$ cat config.mk
export PLATFORM = ihp-sg13g2
export DESIGN_NAME = traffic_phase_sched
export DESIGN_NICKNAME = d
export VERILOG_FILES = /design/src/rtl/traffic_pkg.sv /design/src/rtl/phase_timer.sv /design/src/rtl/traffic_phase_sched.sv
export SDC_FILE = /design/constraint.sdc
export NUM_CORES = 1
export LEC_CHECK = 0
export BUFFER_PORTS_ARGS = -buffer_cell sg13g2_buf_2
export CAP_MARGIN = 0
export CORE_MARGIN = 17
export CORE_UTILIZATION = 52
export DETAILED_ROUTE_END_ITERATION = 12
export GPL_TIMING_DRIVEN = 1
export PLACE_DENSITY = 0.81
export SLEW_MARGIN = 15
export SYNTH_ARGS = -nofsm -noshare
export SYNTH_HDL_FRONTEND = slang
export SYNTH_SLANG_ARGS = --single-unit
$ cat constraint.sdc
create_clock -name clk -period 1.7 [get_ports clk]
set_clock_uncertainty 0.2 [all_clocks]
set_input_delay 0.085 -clock clk [delete_from_list [all_inputs] [get_ports clk]]
set_output_delay 0.085 -clock clk [all_outputs]
set_load 0.01 [all_outputs]
$ cat src/rtl/traffic_pkg.sv
// rtl/traffic_pkg.sv - shared phase encoding, lamp decode and default durations
package traffic_pkg;

    typedef enum logic [2:0] {
        GA    = 3'd0,
        YA    = 3'd1,
        RR_AB = 3'd2,
        GB    = 3'd3,
        YB    = 3'd4,
        RR_BA = 3'd5
    } phase_t;

    localparam int GREEN_MIN_DEF = 4;
    localparam int GREEN_MAX_DEF = 10;
    localparam int YELLOW_T_DEF  = 2;
    localparam int ALLRED_T_DEF  = 1;
    localparam int WALK_T_DEF    = 3;
    localparam int CNT_W_DEF     = 8;

    typedef struct packed {
        logic ra;
        logic ya;
        logic ga;
        logic rb;
        logic yb;
        logic gb;
    } lamps_t;

    // Unused encodings fall back to all-red so a road never sees two lamps.
    function automatic lamps_t lamps_of(input phase_t p);
        lamps_t l;
        case (p)
            GA:      l = '{ra: 1'b0, ya: 1'b0, ga: 1'b1, rb: 1'b1, yb: 1'b0, gb: 1'b0};
            YA:      l = '{ra: 1'b0, ya: 1'b1, ga: 1'b0, rb: 1'b1, yb: 1'b0, gb: 1'b0};
            GB:      l = '{ra: 1'b1, ya: 1'b0, ga: 1'b0, rb: 1'b0, yb: 1'b0, gb: 1'b1};
            YB:      l = '{ra: 1'b1, ya: 1'b0, ga: 1'b0, rb: 1'b0, yb: 1'b1, gb: 1'b0};
            default: l = '{ra: 1'b1, ya: 1'b0, ga: 1'b0, rb: 1'b1, yb: 1'b0, gb: 1'b0};
        endcase
        return l;
    endfunction

endpackage

$ cat src/rtl/phase_timer.sv
// rtl/phase_timer.sv - per-phase cycle counter with clear, saturation and compares
module phase_timer #(
    parameter int CNT_W = 8
) (
    input  logic             clk,
    input  logic             rst,
    input  logic             clr,
    input  logic [CNT_W-1:0] lim,
    input  logic [CNT_W-1:0] floor_val,
    output logic [CNT_W-1:0] cnt,
    output logic             at_lim,
    output logic             at_floor
);

    always_ff @(posedge clk) begin
        if (rst || clr) begin
            cnt <= '0;
        end else if (cnt != lim) begin
            cnt <= cnt + 1'b1;
        end
    end

    assign at_lim   = (cnt == lim);
    assign at_floor = (cnt >= floor_val);

endmodule

$ cat src/rtl/traffic_phase_sched.sv
// rtl/traffic_phase_sched.sv - two-road traffic light phase scheduler with pedestrian walk
module traffic_phase_sched
    import traffic_pkg::*;
#(
    parameter int GREEN_MIN = GREEN_MIN_DEF,
    parameter int GREEN_MAX = GREEN_MAX_DEF,
    parameter int YELLOW_T  = YELLOW_T_DEF,
    parameter int ALLRED_T  = ALLRED_T_DEF,
    parameter int WALK_T    = WALK_T_DEF,
    parameter int CNT_W     = CNT_W_DEF
) (
    input  logic       clk,
    input  logic       rst,
    input  logic       sa,
    input  logic       sb,
    input  logic       pa,
    input  logic       pb,
    output logic       ra,
    output logic       ya,
    output logic       ga,
    output logic       rb,
    output logic       yb,
    output logic       gb,
    output logic       walk_a,
    output logic       walk_b,
    output logic [2:0] phase
);

    localparam logic [CNT_W-1:0] GMIN_L = CNT_W'(GREEN_MIN - 1);
    localparam logic [CNT_W-1:0] GMAX_L = CNT_W'(GREEN_MAX - 1);
    localparam logic [CNT_W-1:0] YEL_L  = CNT_W'(YELLOW_T - 1);
    localparam logic [CNT_W-1:0] AR_L   = CNT_W'(ALLRED_T - 1);
    localparam logic [CNT_W-1:0] WALK_L = CNT_W'(WALK_T - 1);

    phase_t           state;
    phase_t           nxt;
    lamps_t           lamps;
    logic [CNT_W-1:0] cnt;
    logic [CNT_W-1:0] lim;
    logic             at_lim;
    logic             at_min;
    logic             at_walk;
    logic             pend_a;
    logic             pend_b;
    logic             dem_a;
    logic             dem_b;
    logic             enter_ga;
    logic             enter_gb;

    assign dem_a    = sa | pend_a;
    assign dem_b    = sb | pend_b;
    assign at_walk  = (cnt == WALK_L);
    assign enter_ga = (nxt == GA) && (state != GA);
    assign enter_gb = (nxt == GB) && (state != GB);

    // The saturation limit doubles as the exit compare for yellow and all-red.
    always_comb begin
        lim = AR_L;
        case (state)
            GA, GB:  lim = GMAX_L;
            YA, YB:  lim = YEL_L;
            default: lim = AR_L;
        endcase
    end

    phase_timer #(
        .CNT_W(CNT_W)
    ) u_timer (
        .clk      (clk),
        .rst      (rst),
        .clr      (nxt != state),
        .lim      (lim),
        .floor_val(GMIN_L),
        .cnt      (cnt),
        .at_lim   (at_lim),
        .at_floor (at_min)
    );

    always_comb begin
        nxt = state;
        case (state)
            GA:      if (at_min && dem_b && (!sa || at_lim)) nxt = YA;
            YA:      if (at_lim) nxt = RR_AB;
            RR_AB:   if (at_lim) nxt = GB;
            GB:      if (at_min && dem_a && (!sb || at_lim)) nxt = YB;
            YB:      if (at_lim) nxt = RR_BA;
            RR_BA:   if (at_lim) nxt = GA;
            default: nxt = GA;
        endcase
    end

    // Lamps and walk are registered from the next state so they track state exactly.
    always_ff @(posedge clk) begin
        if (rst) begin
            state  <= GA;
            lamps  <= lamps_of(GA);
            pend_a <= 1'b0;
            pend_b <= 1'b0;
            walk_a <= 1'b0;
            walk_b <= 1'b0;
        end else begin
            state  <= nxt;
            lamps  <= lamps_of(nxt);
            pend_a <= enter_ga ? 1'b0 : (pend_a | pa);
            pend_b <= enter_gb ? 1'b0 : (pend_b | pb);
            walk_a <= enter_ga ? (pend_a | pa) : (walk_a && (nxt == GA) && !at_walk);
            walk_b <= enter_gb ? (pend_b | pb) : (walk_b && (nxt == GB) && !at_walk);
        end
    end

    assign {ra, ya, ga, rb, yb, gb} = lamps;
    assign phase = state;

endmodule

Yosys cells after proc, flatten, opt, wreduce, memory -nomap -nowiden
Index checks and enable logic that the tools add are counted.
Widths: inputs -> output; s select.
{"block": "word_totals", "inputBits": 6, "word_cells": 65, "register_bits": 21, "output_inout_bits": 11}
{"block": "op_classes", "n_bitwise": 4, "magnitude_cmp": 1, "muxes": 11, "reduce_logical": 23, "addsub": 1, "n_eq_ne": 13}
{"operator": "$pmux 6 s4", "n": 1}
{"operator": "$mux 3", "n": 6}
{"operator": "$pmux 3 s6", "n": 1}
{"operator": "$logic_and 1x1->1", "n": 10}
{"operator": "$eq 3x2->1 const B", "n": 3}
{"operator": "$eq 3x3->1 const B", "n": 3}
{"operator": "$add 8x1->8 const B", "n": 1}
{"operator": "$eq 8x2->1 const B", "n": 1}
{"operator": "$eq 8x4->1", "n": 1}
{"operator": "$ge 8x2->1 const B", "n": 1}
{"operator": "$ne 8x4->1", "n": 1}
{"operator": "$pmux 4 s2", "n": 1}
{"operator": "$reduce_or 2->1", "n": 4}
{"operator": "$eq 3x1->1 const B", "n": 2}
{"operator": "$logic_not 3->1", "n": 2}
{"operator": "$or 1x1->1", "n": 4}
{"operator": "$logic_not 1->1", "n": 3}
{"operator": "$logic_or 1x1->1", "n": 3}
{"operator": "$ne 3x2->1 const B", "n": 1}
{"operator": "$ne 3x3->1", "n": 1}
{"operator": "$reduce_bool 3->1", "n": 1}
{"operator": "$mux 1", "n": 2}

Longest topological paths before layout
Gate-level depths: netlist of run 1.
{"block": "logic_depth", "word_depth": 12, "ltp_mapped": 8, "depth_no_buf": 6}

Cells and area by module
Synthesis of run 1 repeated with hierarchy kept, for this count alone.
{"block": "unflattened", "cells_unflattened": 165, "hier_area_um2": 2451.2}
{"module": "traffic_phase_sched", "cells_each": 85, "seq_area_each_um2": 636.9, "area_per_inst_um2": 1340.8, "instances": 1}
{"module": "phase_timer", "cells_each": 80, "seq_area_each_um2": 391.9, "area_per_inst_um2": 1110.4, "instances": 1}

Least setup slack after synthesis of run 1
Ideal clock, no wire load.
{"block": "synth_timing", "kind": "reg2reg", "from": "register state[0] (netlist: phase[0])", "to": "register u_timer.cnt[1]", "path_stages_with_launch": 8, "t_arrival_ps": 1392, "synth_period_minus_slack_ps": 1714, "required_time_ps": 1378, "setup_slack_ps": -14, "setup_ps": 122, "path_buffers": 1, "cell_sequence": "dfrbpq_1 > mux2_1 > and3_2 > or4_1 > a221oi_1 > and4_1 > buf_8 > mux2_1"}
{"block": "synth_between", "elab_chain_cells": 10, "elab_cells_between_ends": 24, "cone_classes": "8 x eq/ne; 8 x mux; 8 x reduce/logical"}
{"item": "from (decl)", "line_no": "traffic_phase_sched.sv:35", "text": "phase_t state;"}
{"item": "from (signal assigned)", "line_no": "traffic_phase_sched.sv:102", "text": "state <= nxt;"}
{"item": "$eq 3x3->1 (tied with other cells)", "line_no": "traffic_phase_sched.sv:59, traffic_phase_sched.sv:81"}
{"item": "$reduce_or 2->1", "line_no": "traffic_phase_sched.sv:59", "text": "case (state)"}
{"item": "$pmux 4 s2", "line_no": "traffic_phase_sched.sv:59"}
{"item": "$eq 8x4->1", "line_no": "phase_timer.sv:23", "text": "assign at_lim = (cnt == lim);"}
{"item": "$logic_or 1x1->1, on equally long branches", "line_no": "traffic_phase_sched.sv:85, traffic_phase_sched.sv:82"}
{"item": "$logic_and 1x1->1, on equally long branches", "line_no": "traffic_phase_sched.sv:85, traffic_phase_sched.sv:82"}
{"item": "$mux 3, on equally long branches", "line_no": "traffic_phase_sched.sv:85, traffic_phase_sched.sv:82"}
{"item": "$pmux 3 s6", "line_no": "traffic_phase_sched.sv:81", "text": "case (state)"}
{"item": "$ne 3x3->1", "line_no": "traffic_phase_sched.sv:71", "text": ".clr (nxt != state),"}
{"item": "$logic_or 1x1->1", "line_no": "phase_timer.sv:16", "text": "if (rst || clr) begin"}
{"item": "to (signal assigned)", "line_no": "phase_timer.sv:19", "text": "cnt <= cnt + 1'b1;"}
{"item": "to (decl)", "line_no": "phase_timer.sv:10", "text": "output logic [CNT_W-1:0] cnt,"}
Parallel ways exist; a longest one is shown, timed or not.
A chain may end at the register's enable or synchronous reset.

Worst setup path in the final report of run 1
{"block": "layout_timing", "from": "register state[0] (netlist: phase[0])", "to": "register u_timer.cnt[6]"}
Same word-level chain as after synthesis.

==> results of run 1 <==
-- final cells by class --
| type | count | area [um2] |
|---|---|---|
| clock buffer | 5 | 45.4 |
| clock inverter | 3 | 16.3 |
| fill | 206 | 1300 |
| inverter | 6 | 38.1 |
| multi-input combinational | 122 | 1310 |
| sequential | 21 | 1030 |
| tie | 21 | 152 |
| timing repair buffer | 50 | 457 |
-- placed cells by master, fill, tap and decap left out --
master	count
nor3_2	2
and3_1	2
and2_1	1
nand4_1	4
buf_1	26
dlygate4sd3_1	3
a221oi_1	2
or2_1	6
and3_2	1
tiehi	21
nand3_1	8
inv_1	8
buf_2	24
and4_2	1
nor3_1	7
nand2b_1	4
nor4_2	2
dfrbpq_1	20
a21o_1	1
or3_2	1
o21ai_1	6
or4_1	2
dfrbpq_2	1
or3_1	2
nor2_1	24
nor4_1	4
inv_4	1
nor2_2	1
xnor2_1	3
a21oi_2	1
mux2_1	10
xor2_1	5
a21oi_1	11
nand2_1	9
buf_8	2
nand3b_1	2
-- critical path, delay by kind of cell (launching register included) --
kind | cells | cell delay (ns)
flops | 1 | 0.23
mux | 2 | 0.32
simple gates | 3 | 0.54
compound gates | 1 | 0.22
buf+inv | 1 | 0.10
-- worst paths after layout --
check / endpoint / cells after the start / startpoint
worst max-delay path: u_timer.cnt[6] / 7 / phase[0]
worst max register to register: u_timer.cnt[6] / 7 / phase[0]
worst min register to register: walk_b / 3 / walk_b
worst min-delay path: phase[1] / 6 / sb
-- state kept, by name, summed over array words and instances (netlist names) --
name	cells
rb	1
gb	1
ga	1
walk_a	1
walk_b	1
pend_a	1
u_timer.cnt	8
yb	1
pend_b	1
ya	1
ra	1
phase	3
-- metal layers --
layer	GRT usage (%)	vias up	part of all wire [%]
Metal1	-	685	-
Metal2	17.0	553	50
Metal3	9.49	74	40
Metal4	0.514	2	9.4
Metal5	0	-	0.59
-- repair_timing --
item | 4_1_cts | 5_1_grt
cloned | 0 | 0
hold endpoints to repair | 7 | 0
endpoints found under the setup margin | 8 | 13
setup buffers | 1 | 6
pin swaps | 1 | 10
resized for setup | 2 | 8
hold buffers | 3 | 0
-- per-stage QoR --
stage                     hold slack (ns)  instances  cell area, um2
final                               0.164        228            3050
after global routing                0.178        228            3050
after CTS                          0.0807        222            2960
after global placement              0.114        210            2830
after detailed placement            0.115        210            2830
after floorplan                    0.0523        176            2570
-- logic make-up (layout without fill, tap and decap cells) --
| kind of cell | after synthesis | in the layout |
|---|---|---|
| compound gates | 21 | 21 |
| xor+xnor | 8 | 8 |
| simple gates | 83 | 83 |
| buf+inv | 12 | 64 |
| mux | 10 | 10 |
| other cells | 1 | 21 |
| flops | 21 | 21 |
-- power breakdown --
group	internal [mW]	switching, mW
clock	0.0642	0.114
combinational	0.199	0.228
sequential	0.727	0.0221
==> impl_results.md, run 1 <==
* Worst-path maximum fanout at 8
* Slew @ Worst Pin at about 0.27 ns
* Unique masters post-synth at 31
* Largest family of logic cells by synthesized area: simple AND/OR/NAND/NOR gates
* Taps Inserted at 0
* Vias in the first global route at 1272
* Share of layout cells above drive strength 1 at between 15 and 20%
* Crit-path slowest cell: and4_2
* Commonest register cell after synthesis: dfrbpq_1
* CTS tree: built
* DRC violations left at 0
* Data arrival, critical path at between 1.5 and 2 ns
* Max incr delay on CP at about 0.25 ns
* Final Net Count at between 200 and 250
* Vias/cell at 5.76
* I/O pins at 17
* Clock Tree Buf Depth at 2
* Grt total ovfl at 0
* Metal2 wire length at about 2.4 mm
* Clk Latency, worst-skew pair at 0.21 ns
* Cell chain of the critical path: mux2_1 > and3_2 > or4_1 > a221oi_1 > and4_2 > buf_8 > mux2_1
* Input/output buffers at 16
* RSZ-0062 raised after global routing: true
* Number of CTS-inserted buffers at 5
* Top cells by area, synth: dfrbpq_1 42%, mux2_1 7.5%, nor2_1 7.5%
* H-tree depth at 2
* Metal3 Wirelength at between 1.5 and 2 mm
* Final Core Density at 70.0%
* Max-fanout violation count at 0
* Clk root buf: buf_2
* Final setup vio count at 8
* Initial DRC Count at around 180
* Fin. max-slew vios at 0
* Synth Register Bits at 21
* Status: complete, but fails checks
* Die width at 102 um
* Most frequent cells after synthesis: 25 x nor2_1, 21 x dfrbpq_1, 12 x a21oi_1
* Cell repeated most along the worst path: mux2_1
* WL final at between 4 and 5 mm
* Mapped cell area at between 2000 and 2500 um2
* Wire per inst at between 20 and 25 um
* Worst setup margin at -0.0219 ns
* Post-synthesis xor/xnor area fraction at 4.79%
* Seq/Total Area, Yosys at a little over two fifths
* Avg Inst Size Synth at about 16 um2
* Clk sinks at 21
* Simple-Gate Fraction of Synth Area at a little under a third
* Slew HR at 89.1%
* Post-layout min period at roughly 1.7 ns
* Pwr Density at between 400 and 500 nW/um2
* # diodes at 0
* Final Hold Vio Count at 0
* Die height at 102 um
* 1st-pass router iterations at 4
* Crit start category: flip-flop
* Worst setup path class: flip-flop to flip-flop
* First-pass GRT wire length at roughly 7.6 mm
* Core Footprint at about 4300 um2
* Final Power at 1.35 mW
* Accumulated negative setup slack at -0.124 ns
* Failing checks: negative setup slack
* Initial Utilization at 55.7%
* Post-route ant nets at 0
* Initial antenna violation count at 0
* DR WL Metal4 at 444 um
* Max Cap Viol at 0
* Max Fclk at approximately 580 MHz
* Leak Pwr at 98.9 nW
* CP Capture Type: flip-flop
* Placer Congestion at between 0.4 and 0.5
* Mux share of post-synthesis cell area at ~7.5%
* Worst path required time at between 1.5 and 2 ns
* Die Area at 10500 um2
* Cell count after synthesis at between 150 and 200
* Synth area leader: dfrbpq_1
* Clock slew at reported path FFs at 0.08 ns
* Period utilisation layout at 101%
* Most numerous cell in the Yosys netlist: nor2_1
* Post-place setup slack at between 0.0015 and 0.002 ns
* Top cell type's share of synthesized area at a little over two fifths
* Largest net degree at the start of global routing at 9
* FF-to-FF setup slack at -0.02 ns
* Area grow syn2layout at 25.7%
* Row cnt at 17
* Global Route Usage Sum at under 10%
* Via count of the routed design at between 1000 and 1500
* Worst hold path type: input pin to flip-flop
* DP Wirelength at approximately 3.5 mm
* Compound-gate portion of the synthesized area at under 10%
* Yosys warns at 1
* Peak supply drop at between 3000 and 4000 uV
No activity file was read; power rests on OpenSTA's default activity.
==> run 2, diff against run 1 <==
==> constraint.sdc (replaced) <==
create_clock -name clk -period 1.7 [get_ports clk]
set_clock_uncertainty 0.2 [all_clocks]
set_input_delay 0.255 -clock clk [delete_from_list [all_inputs] [get_ports clk]]
set_output_delay 0.255 -clock clk [all_outputs]
set_load 0.01 [all_outputs]
==> impl_results.md, run 2 (synthesized netlist as in run 1, its figures left out) <==
* Final std cells w/o fill at 225 (-1.3%)
* Hold slack at 0.120 ns (-0.0438 ns)
* Accumulated negative setup slack at -0.0997 ns (+0.0242 ns)
* Initial DRC Count at 110 (-39%)
* Max reg flops at 8 (unchanged)
* CP Capture Type: flip-flop
* Switch share at 26.4% (-0.51 points)
* Via count of the routed design at 1343 (+2.2%)
* Crit start category: flip-flop
* Max Cap Viol at 0 (unchanged)
* R2R Path End: u_timer.cnt[6]
* Clock slew at reported path FFs at 0.07 ns (about the same)
* Most frequent cells in the layout: 26 x buf_1, 24 x nor2_1, 24 x buf_2
* Hold Crit Depth at 4 (-2)
* Hold buffers post-CTS at 0 (-3)
* Vias/cell at 5.97 (+3.6%)
* Worst-path maximum fanout at 8 (unchanged)
* Net Sw Power at 353 uW (-3.0%)
* Row cnt at 17 (unchanged)
* Reg2reg path depth at 7 (unchanged)
* Number of CTS-inserted buffers at 5 (unchanged)
* Most common cell after layout, fill and taps aside: buf_1
* Pwr Density at 448 nW/um2 (+0.74%)
* Hold Path Origin: pa
* H-tree depth at 2 (unchanged)
* Biggest register: u_timer.cnt
* First-pass GRT wire length at 7.45 mm (-1.3%)
* Max Fclk at 582 MHz (+0.22%)
* Slew HR at 89.8% (+0.72 points)
* Worst setup margin at -0.0182 ns (+0.00372 ns)
* Final Net Count at 230 (-1.3%)
* Area grow syn2layout at 23.4%
* CTS tree: built
* # diodes at 0 (unchanged)
* Vias in the first global route at 1246 (-2.0%)
* Dpl cells at 210 (unchanged)
* Peak supply drop at 3300 uV (-2.5%)
* Final Power at 1.34 mW (-1.1%)
* I/O pins at 17 (unchanged)
* Fin. max-slew vios at 0 (unchanged)
* Fillers at 219 (+6.3%)
* Data arrival, critical path at 1.61 ns (about the same)
* Worst hold path type: input pin to flip-flop
* Post-route ant nets at 0 (unchanged)
* DRC violations left at 0 (unchanged)
* FF-to-FF setup slack at -0.02 ns (about the same)
* Combinational Power Share at 31.0% (-0.6 points)
* Final Hold Vio Count at 0 (unchanged)
* Global Route Usage Sum at 6.40% (-0.069 points)
* Clock Tree Buf Depth at 2 (unchanged)
* Slew @ Worst Pin at 0.255 ns (-0.0182 ns)
* Initial antenna violation count at 0 (unchanged)
* Initial Utilization at 55.7% (unchanged)
* Multi-input gate area at 1300 um2 (-0.56%)
* Period utilisation layout at 101% (-0.22 points)
* Post-layout min period at 1.72 ns (-0.00372 ns)
* Final setup vio count at 8 (unchanged)
* Die Area at 10500 um2 (unchanged)
* Max-fanout violation count at 0 (unchanged)
* Wire per inst at 20.3 um (-2.4%)
* Core Footprint at 4350 um2 (unchanged)
* Worst path required time at 1.59 ns (about the same)
* Sequential power share at 56.0% (+0.7 points)
* Leak Pwr at 99.6 nW (+0.66%)
* Failing checks: negative setup slack
* Clk Latency, worst-skew pair at 0.21 ns (about the same)
* Clk root buf: buf_2
* WHS Endpoint: pend_a
* Die height at 102 um (unchanged)
* Clock power frac at 13.1% (about the same)
* WL final at 4.56 mm (-3.7%)
* Taps Inserted at 0 (unchanged)
* Placer Congestion at 0.456 (unchanged)
* Die width at 102 um (unchanged)
* Worst setup path class: flip-flop to flip-flop
* 1st-pass router iterations at 6 (+2)
* Sequential Area at 1030 um2 (unchanged)
* Share of layout cells above drive strength 1 at 16.0% (-0.23 points)
* Status: complete, but fails checks
* Largest net degree at the start of global routing at 9 (unchanged)
* Input/output buffers at 16 (unchanged)
* Grt total ovfl at 0 (unchanged)
* RSZ-0062 raised after global routing: true
* Worst R2R Start: phase[0]
* Clk sinks at 21 (unchanged)
* DP Wirelength at 3.51 mm (unchanged)
* P_int at 986 uW (-0.43%)
-- run 2: routing by layer --
metal	vias to the layer above	GRT usage, %	routed length [um]
Metal1	681	-	-
Metal2	577	16.9	2290
Metal3	83	9.32	1860
Metal4	2	0.514	384
Metal5	-	0	28
-- run 2: worst max-delay path: stages, from the launching register on --
cell,delay (ns)
dfrbpq_2,0.23
mux2_1,0.16
and3_2,0.10
or4_1,0.19
a221oi_1,0.21
and4_2,0.25
buf_8,0.10
mux2_1,0.16
-- run 2: area by class of cell --
class | instances | area share [%]
clock buffer | 5 | 1.52
clock inverter | 3 | 0.546
inverter | 6 | 1.27
multi-input combinational | 122 | 43.4
sequential | 21 | 34.5
tie | 21 | 5.10
timing repair buffer | 47 | 13.7
-- run 2: power groups by stage --
stage	registers [mW]	clock network, mW	logic, mW
2_1_floorplan	0.773	0	0.258
3_3_place_gp	0.762	0	0.366
3_5_place_dp	0.763	0	0.378
4_1_cts	0.749	0.183	0.388
5_1_grt	0.751	0.204	0.458
6_report	0.750	0.175	0.415
-- run 2: metrics by stage --
step | setup slack (ns) | util [%] | instance area (um2)
2_1_floorplan | 0.0206 | - | 2570
3_3_place_gp | 0.0218 | 65.0 | 2830
3_5_place_dp | 0.00190 | 65.0 | 2830
4_1_cts | 0.0227 | 66.8 | 2910
5_1_grt | -0.0765 | 68.8 | 2990
6_report | -0.0182 | 68.8 | 2990
-- run 2: worst max path at each step --
stage                   start              to  slack [ns]  cells past startpoint
3_5_place_dp   u_timer.cnt[7]  u_timer.cnt[3]       0.002                      8
3_3_place_gp   u_timer.cnt[7]  u_timer.cnt[1]        0.02                      8
4_1_cts        u_timer.cnt[7]  u_timer.cnt[3]        0.02                      8
5_1_grt              phase[0]  u_timer.cnt[6]       -0.08                      7
2_1_floorplan        phase[1]  u_timer.cnt[1]        0.02                      8
6_report             phase[0]  u_timer.cnt[6]       -0.02                      7
-- run 2: timing repair --
action,CTS,global route
pin swaps,1,10
gates resized for setup,2,7
setup buffers,1,6
setup endpoints to repair,8,13
==> run 3, diff against run 2 <==
PLACE_DENSITY = unset   (was 0.81)
PLACE_DENSITY_LB_ADDON = 0.1   (was unset)
SKIP_LAST_GASP = 1   (was unset)
SLEW_MARGIN = 20   (was 15)
==> impl_results.md, run 3 (synthesized netlist as in run 1, its figures left out) <==
* Worst setup margin at -0.0515 ns (-0.0334 ns)
* Clk Latency, worst-skew pair at 0.21 ns (about the same)
* Fillers at 223 (+1.8%)
* Final setup vio count at 13 (+5)
* I/O pins at 17 (unchanged)
* FF-to-FF setup slack at -0.05 ns (-0.03 ns)
* P_int at 977 uW (-0.88%)
* Biggest register: u_timer.cnt
* Number of CTS-inserted buffers at 5 (unchanged)
* Fin. max-slew vios at 0 (unchanged)
* Most common cell after layout, fill and taps aside: buf_1
* Post-place setup slack at -0.0157 ns (-0.0176 ns)
* Max Fclk at 571 MHz (-1.9%)
* Peak supply drop at 3260 uV (-1.0%)
* Max Cap Viol at 0 (unchanged)
* Data arrival, critical path at 1.62 ns (about the same)
* Row cnt at 17 (unchanged)
* Worst path required time at 1.57 ns (-0.02 ns)
* Clk sinks at 21 (unchanged)
* Post-route ant nets at 0 (unchanged)
* Clock slew at reported path FFs at 0.08 ns (about the same)
* Initial DRC Count at 149 (+35%)
* Accumulated negative setup slack at -0.411 ns (-0.312 ns)
* Wire per inst at 20.8 um (+2.7%)
* CTS tree: built
* Clock Tree Buf Depth at 2 (unchanged)
* # diodes at 0 (unchanged)
* Via count of the routed design at 1326 (-1.3%)
* DP Wirelength at 3.47 mm (-0.99%)
* Leak Pwr at 99.3 nW (-0.27%)
* Period utilisation layout at 103% (+2.0 points)
* Worst setup path class: flip-flop to flip-flop
* Slew @ Worst Pin at 0.232 ns (-0.0235 ns)
* Final Net Count at 230 (unchanged)
* Final Hold Vio Count at 0 (unchanged)
* Clock power frac at 13.3% (+0.2 points)
* H-tree depth at 2 (unchanged)
* Slew HR at 90.8% (+0.94 points)
* Hold buffers post-CTS at 0 (unchanged)
* First-pass GRT wire length at 7.39 mm (-0.87%)
* RSZ-0062 raised after global routing: true
* Final std cells w/o fill at 225 (unchanged)
* Failing checks: negative setup slack
* Area grow syn2layout at 22.6%
* Worst-path maximum fanout at 5 (-3)
* Clk root buf: buf_2
* Vias in the first global route at 1259 (+1.0%)
* Cell Area, Placed at 2800 um2 (-0.84%)
* Crit start category: flip-flop
* Post-layout min period at 1.75 ns (+0.0334 ns)
* Hold slack at 0.117 ns (-0.00293 ns)
* Dpl cells at 207 (-1.4%)
* WL final at 4.68 mm (+2.7%)
* Status: complete, but fails checks
* Largest net degree at the start of global routing at 9 (unchanged)
* Share of layout cells above drive strength 1 at 15.1% (-0.89 points)
* Switch share at 26.9% (+0.57 points)
* Placer Congestion at 0.436 (-4.5%)
* Hold Path Origin: pa
* Taps Inserted at 0 (unchanged)
* Grt total ovfl at 0 (unchanged)
* Die width at 102 um (unchanged)
* Finished Cell Area at 2970 um2 (-0.61%)
* Die Area at 10500 um2 (unchanged)
* Initial Utilization at 55.7% (unchanged)
* Net Sw Power at 360 uW (+2.0%)
* Combinational Power Share at 30.0% (-1.0 points)
* 1st-pass router iterations at 4 (-2)
* Max reg flops at 8 (unchanged)
* Die height at 102 um (unchanged)
* Core Footprint at 4350 um2 (unchanged)
* Max-fanout violation count at 0 (unchanged)
* Global Route Usage Sum at 6.40% (unchanged)
* Initial antenna violation count at 0 (unchanged)
* Most frequent cells in the layout: 29 x buf_1, 24 x nor2_1, 22 x buf_2
* Input/output buffers at 16 (unchanged)
* Vias/cell at 5.89 (-1.3%)
* Worst hold path type: input pin to flip-flop
* Worst R2R Start: u_timer.cnt[6]
* Sequential power share at 56.6% (+0.6 points)
* CP Capture Type: flip-flop
* Pwr Density at 450 nW/um2 (+0.50%)
* DRC violations left at 0 (unchanged)
* CP Launch Point: u_timer.cnt[6]
-- run 3: cell types whose count changed in the layout (fill, tap and decap cells not counted) --
| cell | change |
|---|---|
| buf_1 | +3 |
| dfrbpq_2 | +1 |
| buf_8 | -1 |
| dfrbpq_1 | -1 |
| buf_2 | -2 |
-- run 3: critical path: stages, from the launching register on --
cell and delay, ns:
dfrbpq_1 0.20, or4_1 0.27, nor3_2 0.12, a221oi_1 0.12, a221oi_1 0.19, buf_1 0.13
nand4_1 0.15, buf_1 0.12, o21ai_1 0.09
-- run 3: per-layer routing --
metal	global-route usage, %	up-vias	routed length (um)
Metal4	0.560	0	402
Metal2	17.1	568	2450
Metal3	9.11	76	1830
Metal1	-	682	-
Metal5	0	-	0
-- run 3: metrics by stage --
stage                     total power [mW]  utilization [%]
after floorplan                       1.03                -
after global placement                1.12             64.4
after detailed placement              1.13             64.4
after CTS                             1.31             66.6
after global routing                  1.41             68.3
final                                 1.34             68.3
-- run 3: final cells by class --
| type | instances | area (um2) | share of cell area, % |
|---|---|---|---|
| inverters | 6 | 38.1 | 1.28 |
| tie cells | 21 | 152 | 5.13 |
| multi-input cells | 122 | 1300 | 43.7 |
| clock inverters | 3 | 16.3 | 0.549 |
| flip-flops and latches | 21 | 1030 | 34.7 |
| repair buffers | 47 | 388 | 13.1 |
| clock buffers | 5 | 45.4 | 1.53 |
-- run 3: path summary, 6_finish.rpt --
kind             to  cells after the start
max              ga                      8
min          pend_a                      4
max reg2reg      ga                      8
min reg2reg  walk_b                      3
-- run 3: what timing repair did --
item                                    CTS  global route
pin swaps                                 6             2
endpoints found under the setup margin   11            18
resized for setup                         1             5
setup buffers                             4             6
-- run 3: power by group through the flow --
stage / logic [mW] / registers, mW / clock network, mW
6_report: 0.402 / 0.758 / 0.178
3_5_place_dp: 0.355 / 0.770 / 0
5_1_grt: 0.438 / 0.760 / 0.209
2_1_floorplan: 0.258 / 0.773 / 0
4_1_cts: 0.371 / 0.757 / 0.184
3_3_place_gp: 0.349 / 0.769 / 0
